--- src/rtl/sd_pkg.sv ---
// Shared definitions for the SPI-mode SD command path: FSM states, frame
// geometry, CRC7 polynomial and the command indices used by the sequencer.
package sd_pkg;

    typedef enum logic [2:0] {
        IDLE = 3'd0,
        PRE  = 3'd1,
        HDR  = 3'd2,
        CRC  = 3'd3,
        STOP = 3'd4,
        DONE = 3'd5
    } state_t;

    localparam int unsigned FRAME_BITS = 48;
    localparam int unsigned HDR_BITS   = 40;
    localparam int unsigned CRC_BITS   = 7;

    localparam logic [6:0] CRC7_POLY = 7'h09;

    localparam logic [5:0] CMD0   = 6'd0;
    localparam logic [5:0] CMD8   = 6'd8;
    localparam logic [5:0] CMD17  = 6'd17;
    localparam logic [5:0] CMD55  = 6'd55;
    localparam logic [5:0] ACMD41 = 6'd41;

    // Start bit, transmission bit, index and argument: the CRC-covered part.
    function automatic logic [HDR_BITS-1:0] hdr_word(input logic [5:0] cmd,
                                                     input logic [31:0] arg);
        return {2'b01, cmd, arg};
    endfunction

endpackage

--- src/rtl/sd_crc7.sv ---
// Serial CRC7 (x^7 + x^3 + 1) LFSR, one data bit per enabled cycle.
// Ports:
//   clk, rst_n : clock, async active-low reset
//   clr        : synchronous clear to zero (wins over en)
//   en         : shift din into the CRC this cycle
//   din        : serial data bit
//   crc        : current CRC remainder
module sd_crc7
    import sd_pkg::*;
(
    input  logic       clk,
    input  logic       rst_n,
    input  logic       clr,
    input  logic       en,
    input  logic       din,
    output logic [6:0] crc
);

    logic fb;

    assign fb = din ^ crc[6];

    // Shift left, folding the feedback into taps x^3 and x^0.
    always_ff @(posedge clk or negedge rst_n) begin
        if (!rst_n) begin
            crc <= 7'h00;
        end else if (clr) begin
            crc <= 7'h00;
        end else if (en) begin
            crc <= {crc[5:0], 1'b0} ^ (fb ? CRC7_POLY : 7'h00);
        end
    end

endmodule

--- src/rtl/sd_cmd_tx.sv ---
// SPI-mode SD command transmitter: sends optional DI-high preamble bits,
// then the 48-bit command frame MSB-first with hardware-generated CRC7.
// Ports:
//   clk, rst_n : clock (one SPI bit per cycle), async active-low reset
//   isStart    : send request, sampled only while idle
//   cmd, arg   : command index and argument, captured on the accepting edge
//   DI         : serial data to the card, idles high
//   CS_n       : card select, low from preamble through the end bit
//   isBusy     : frame in progress
//   isFinish   : sticky done flag, cleared by the next accepted request
module sd_cmd_tx
    import sd_pkg::*;
#(
    parameter int unsigned PRE_CLOCKS = 8
) (
    input  logic        clk,
    input  logic        rst_n,
    input  logic        isStart,
    input  logic [5:0]  cmd,
    input  logic [31:0] arg,
    output logic        DI,
    output logic        CS_n,
    output logic        isBusy,
    output logic        isFinish
);

    localparam int unsigned CNT_MAX = (PRE_CLOCKS > HDR_BITS) ? PRE_CLOCKS : HDR_BITS;
    localparam int unsigned CNT_W   = $clog2(CNT_MAX + 1);

    state_t              state, state_d;
    logic [CNT_W-1:0]    cnt, cnt_d;
    logic [HDR_BITS-1:0] sr, sr_d;
    logic                di_d, cs_n_d, busy_d, fin_d;
    logic                crc_clr, crc_en;
    logic [6:0]          crc;
    logic [2:0]          crc_idx;

    // CRC bits go out MSB-first by index so the remainder stays frozen.
    assign crc_idx = 3'(CRC_BITS - 1) - cnt[2:0];

    sd_crc7 u_crc7 (
        .clk   (clk),
        .rst_n (rst_n),
        .clr   (crc_clr),
        .en    (crc_en),
        .din   (sr[HDR_BITS-1]),
        .crc   (crc)
    );

    // State, counters and registered outputs.
    always_ff @(posedge clk or negedge rst_n) begin
        if (!rst_n) begin
            state    <= IDLE;
            cnt      <= '0;
            sr       <= '0;
            DI       <= 1'b1;
            CS_n     <= 1'b1;
            isBusy   <= 1'b0;
            isFinish <= 1'b0;
        end else begin
            state    <= state_d;
            cnt      <= cnt_d;
            sr       <= sr_d;
            DI       <= di_d;
            CS_n     <= cs_n_d;
            isBusy   <= busy_d;
            isFinish <= fin_d;
        end
    end

    // Next state and next registered output values.
    always_comb begin
        state_d = state;
        cnt_d   = cnt;
        sr_d    = sr;
        di_d    = 1'b1;
        cs_n_d  = CS_n;
        busy_d  = isBusy;
        fin_d   = isFinish;
        crc_clr = 1'b0;
        crc_en  = 1'b0;

        case (state)
            IDLE: begin
                if (isStart) begin
                    sr_d    = hdr_word(cmd, arg);
                    crc_clr = 1'b1;
                    cs_n_d  = 1'b0;
                    busy_d  = 1'b1;
                    fin_d   = 1'b0;
                    cnt_d   = '0;
                    state_d = (PRE_CLOCKS == 0) ? HDR : PRE;
                end
            end
            PRE: begin
                cnt_d = cnt + CNT_W'(1);
                if (cnt == CNT_W'(PRE_CLOCKS - 1)) begin
                    cnt_d   = '0;
                    state_d = HDR;
                end
            end
            HDR: begin
                di_d   = sr[HDR_BITS-1];
                crc_en = 1'b1;
                sr_d   = {sr[HDR_BITS-2:0], 1'b0};
                cnt_d  = cnt + CNT_W'(1);
                if (cnt == CNT_W'(HDR_BITS - 1)) begin
                    cnt_d   = '0;
                    state_d = CRC;
                end
            end
            CRC: begin
                di_d  = crc[crc_idx];
                cnt_d = cnt + CNT_W'(1);
                if (cnt == CNT_W'(CRC_BITS - 1)) begin
                    cnt_d   = '0;
                    state_d = STOP;
                end
            end
            STOP: begin
                state_d = DONE;
            end
            DONE: begin
                cs_n_d  = 1'b1;
                busy_d  = 1'b0;
                fin_d   = 1'b1;
                state_d = IDLE;
            end
            default: begin
                state_d = IDLE;
                cnt_d   = '0;
                sr_d    = '0;
                cs_n_d  = 1'b1;
                busy_d  = 1'b0;
                fin_d   = 1'b0;
                crc_clr = 1'b1;
            end
        endcase
    end

endmodule

--- config.mk ---
export PLATFORM = ihp-sg13g2
export DESIGN_NAME = sd_cmd_tx
export DESIGN_NICKNAME = d
export VERILOG_FILES = /design/src/rtl/sd_pkg.sv /design/src/rtl/sd_crc7.sv /design/src/rtl/sd_cmd_tx.sv
export SDC_FILE = /design/constraint.sdc
export NUM_CORES = 1
export LEC_CHECK = 0
export ABC_AREA = 1
export BUFFER_PORTS_ARGS = -buffer_cell sg13g2_buf_2
export CORE_ASPECT_RATIO = 1.2
export CORE_UTILIZATION = 30
export DETAILED_ROUTE_END_ITERATION = 12
export PLACE_DENSITY = 0.52
export REMOVE_ABC_BUFFERS = 1
export SLEW_MARGIN = 20
export SYNTH_ARGS = -nofsm -noshare
export SYNTH_HDL_FRONTEND = slang
export SYNTH_SLANG_ARGS = --single-unit
--- constraint.sdc ---
create_clock -name clk -period 3.11 [get_ports clk]
set_input_delay 0.622 -clock clk [delete_from_list [all_inputs] [get_ports clk]]
set_output_delay 0.622 -clock clk [all_outputs]
set_load 0.05 [all_outputs]
==> flow_summary.ini <==
[synthesis]
ys_ff_latch = 60
ys_top_cells_by_count = 73 x nand2_1, 60 x dfrbpq_1, 51 x o21ai_1
yosys-top-cells-area = dfrbpq_1 57%, nand2_1 10%, o21ai_1 9.0%, a22oi_1 8.0%, nor2_1 2.4%
synth_area_um2 = 5150
ys.flop_type = dfrbpq_1
yosys.area.top_type = dfrbpq_1
ys_types = 22
yosysMostFrequentCell = nand2_1
yosysSeqAreaShare_pct = 57.0
syn_area_per_cell_um2 = 16.3
yosysWarnings = 1
syn_inst = 317
yosysTopAreaCellShare_pct = 57.0

[floorplan]
die_h_um = 179
core-area_um2 = 16600
rows = 37
dieArea_um2 = 27600
start_util_pct = 31.0
nWellTaps = 0
dieWidth_um = 155
design.portCount = 45

[clock_network]
cts_num_sinks = 60
cts_max_level = 4
ctsResizeCount = 0
root_buffer = buf_8
cts_buffer_depth = 2
clk_pin_slew_worst_paths_ns = 0.03
postCtsSetupBuffers = 0
numCtsBuffers = 17
cts_tree = done
clock_latency_ns = 0.29
hold_buffers = 0

[timing]
relSlewSlack_pct = 90.6
rsz0062_at_grt = no
finalMaxSlewViolations = 0
min_period_over_period_pct = 51.7
period_minus_slack_ns = 1.61
skew_ns = 0.00533
drv_fanout = 1
layout_setup_ws_ns = 1.50
final-hold-violation-count = 0
fmax_mhz = 622
worstMarginPinSlew_ns = 0.237
fin_setup_tns_ns = 0
fin_worst_hold_slack_ns = 0.287
setup_violations = 0

[pwr]
p_int_mw = 2.51
ir_worst_vdd_uv = 6690
p_leak_nw = 682
power_density_nw_per_um2 = 549
p_seq_share_pct = 44.1
swShare_pct = 28.4
p_switching_uw = 994
pwr-share-comb_pct = 25.8
clock_power_share_pct = 30.0
power_mw = 3.51

[final_layout]
antennaDiodeCount = 0
finalNetCount = 436
fin_area_um2 = 6390
area_growth_pct = 24.0
final_cells = 397
fillCellCount = 1039
utilization_pct = 38.4
drive_above_1_share_pct = 16.9

[drt]
route.metal4.wl_um = 109
dr.pass1.iters = 4
viasPerCell = 6.10
drc = 0
drt-initial-drc-count = 87
metal3_length_um = 4240
wl_um = 9450
wl_metal2_um = 5100
final_antenna_net_count = 0
wire_per_inst_um = 23.8
route.vias.total = 2421

[setup_path]
critPathRequiredTime_ns = 3.26
cp_top_family = buffers and inverters
crit_path_cell_trace = nor3_2 -> nand2_1 -> nand2_2 -> nor2_2 -> inv_4 -> buf_1 -> buf_1 -> buf_1 -> nand2_1 -> o21ai_1
worstPathArrival_ns = 1.76
critPathBufInv = 4
reg2reg_setup_slack_ns = 1.50
critPathKind = flop to flop
crit_fanout = 8
max_stage_delay_ns = 0.24
path_common_cell = buf_1
setup.worst_path.start_class = flop
slowest_stage = dfrbpq_1
critPathCaptureType = flop

[global_routing]
grt_first_pass_wirelength_um = 15500
grt_remaining_overflow = 0
grt_pass1_vias = 2541
grt_use_total_pct = 5.02
antenna_found_initial = 0
grt_start_max_net_pins = 17

[min_path]
min_path_type = flop to flop

[run]
cap_violations = 0

[place]
place_area_um2 = 5620
placedCellCount = 376
dp_slack_ns = 1.23
dp_hpwl_um = 7300
gp_congestion = 0.495
portBuffers = 44

[run_status]
status = complete, but fails checks
violations = fanout limit
[routing by layer]
layer	track usage [%]	share of wire, %	up-vias
Metal1	-	-	1296
Metal2	12.3	54	1095
Metal3	8.24	45	30
Metal4	0	1.2	0
Metal5	0	0	-
[placed cells by master (no fill, tap or decap)]
master,n
nand2_1,73
dfrbpq_1,60
o21ai_1,51
buf_2,44
a22oi_1,38
buf_1,32
inv_1,25
nor2_1,17
buf_16,16
nand3_1,12
a21oi_1,12
xnor2_1,4
nand2_2,2
nor2b_1,2
nand2b_1,2
nor3_2,1
mux2_1,1
nor2_2,1
inv_4,1
inv_2,1
nor3_1,1
buf_8,1
[final cells by class]
class,instances,area [um2],area share (%)
clock buffers,17,749,11.7
clock inverters,4,21.8,0.341
multi-input cells,217,1920,30.0
inverters,23,132,2.07
repair buffers,76,631,9.88
flip-flops and latches,60,2940,46.0
[registers in the layout, indices dropped and copies added, names as in the netlist]
name	count
isFinish	1
CS_n	1
sr	40
isBusy	1
cnt	6
u_crc7.crc	7
DI	1
state	3
[power groups by stage]
stage                     combinational (mW)  clock [mW]  sequential, mW
final                                  0.906        1.05            1.55
after global routing                    1.03        1.11            1.57
after CTS                              0.909        1.07            1.55
after detailed placement               0.909           0            1.56
after global placement                 0.900           0            1.56
after floorplan                        0.595           0            1.55
[worst paths after layout]
kind / startpoint / endpoint / depth (start not counted)
setup reg to reg: state[0]$_DFFE_PN0P_ / sr[26]$_DFFE_PN0P_ / 10
setup / recovery: state[0]$_DFFE_PN0P_ / sr[26]$_DFFE_PN0P_ / 10
hold / removal: sr[3]$_DFFE_PN0P_ / sr[3]$_DFFE_PN0P_ / 2
min in group asynchronous: rst_n / sr[14]$_DFFE_PN0P_ / 1
max in group asynchronous: rst_n / u_crc7.crc[0]$_DFFE_PN0P_ / 4
hold reg to reg: sr[3]$_DFFE_PN0P_ / sr[3]$_DFFE_PN0P_ / 2
[worst reg2reg max path, stage delays in order (launching register included)]
cell and delay, ns:
dfrbpq_1 0.24, nor3_2 0.19, nand2_1 0.12, nand2_2 0.09, nor2_2 0.11, inv_4 0.07
buf_1 0.17, buf_1 0.18, buf_1 0.18, nand2_1 0.08, o21ai_1 0.05
[cells by family (layout without fill, tap and decap cells)]
group | after synthesis | count (layout) | share of synthesized area, %
DFF | 60 | 60 | 57.0
xor gates and xnor gates | 4 | 4 | 1.13
muxes | 1 | 1 | 0.352
AOI/OAI and AO/OA | 101 | 101 | 19.1
and+or+nand+nor | 111 | 111 | 16.6
buffers and inverters | 40 | 120 | 5.77
Note: power is estimated with default switching activity, not from simulation.
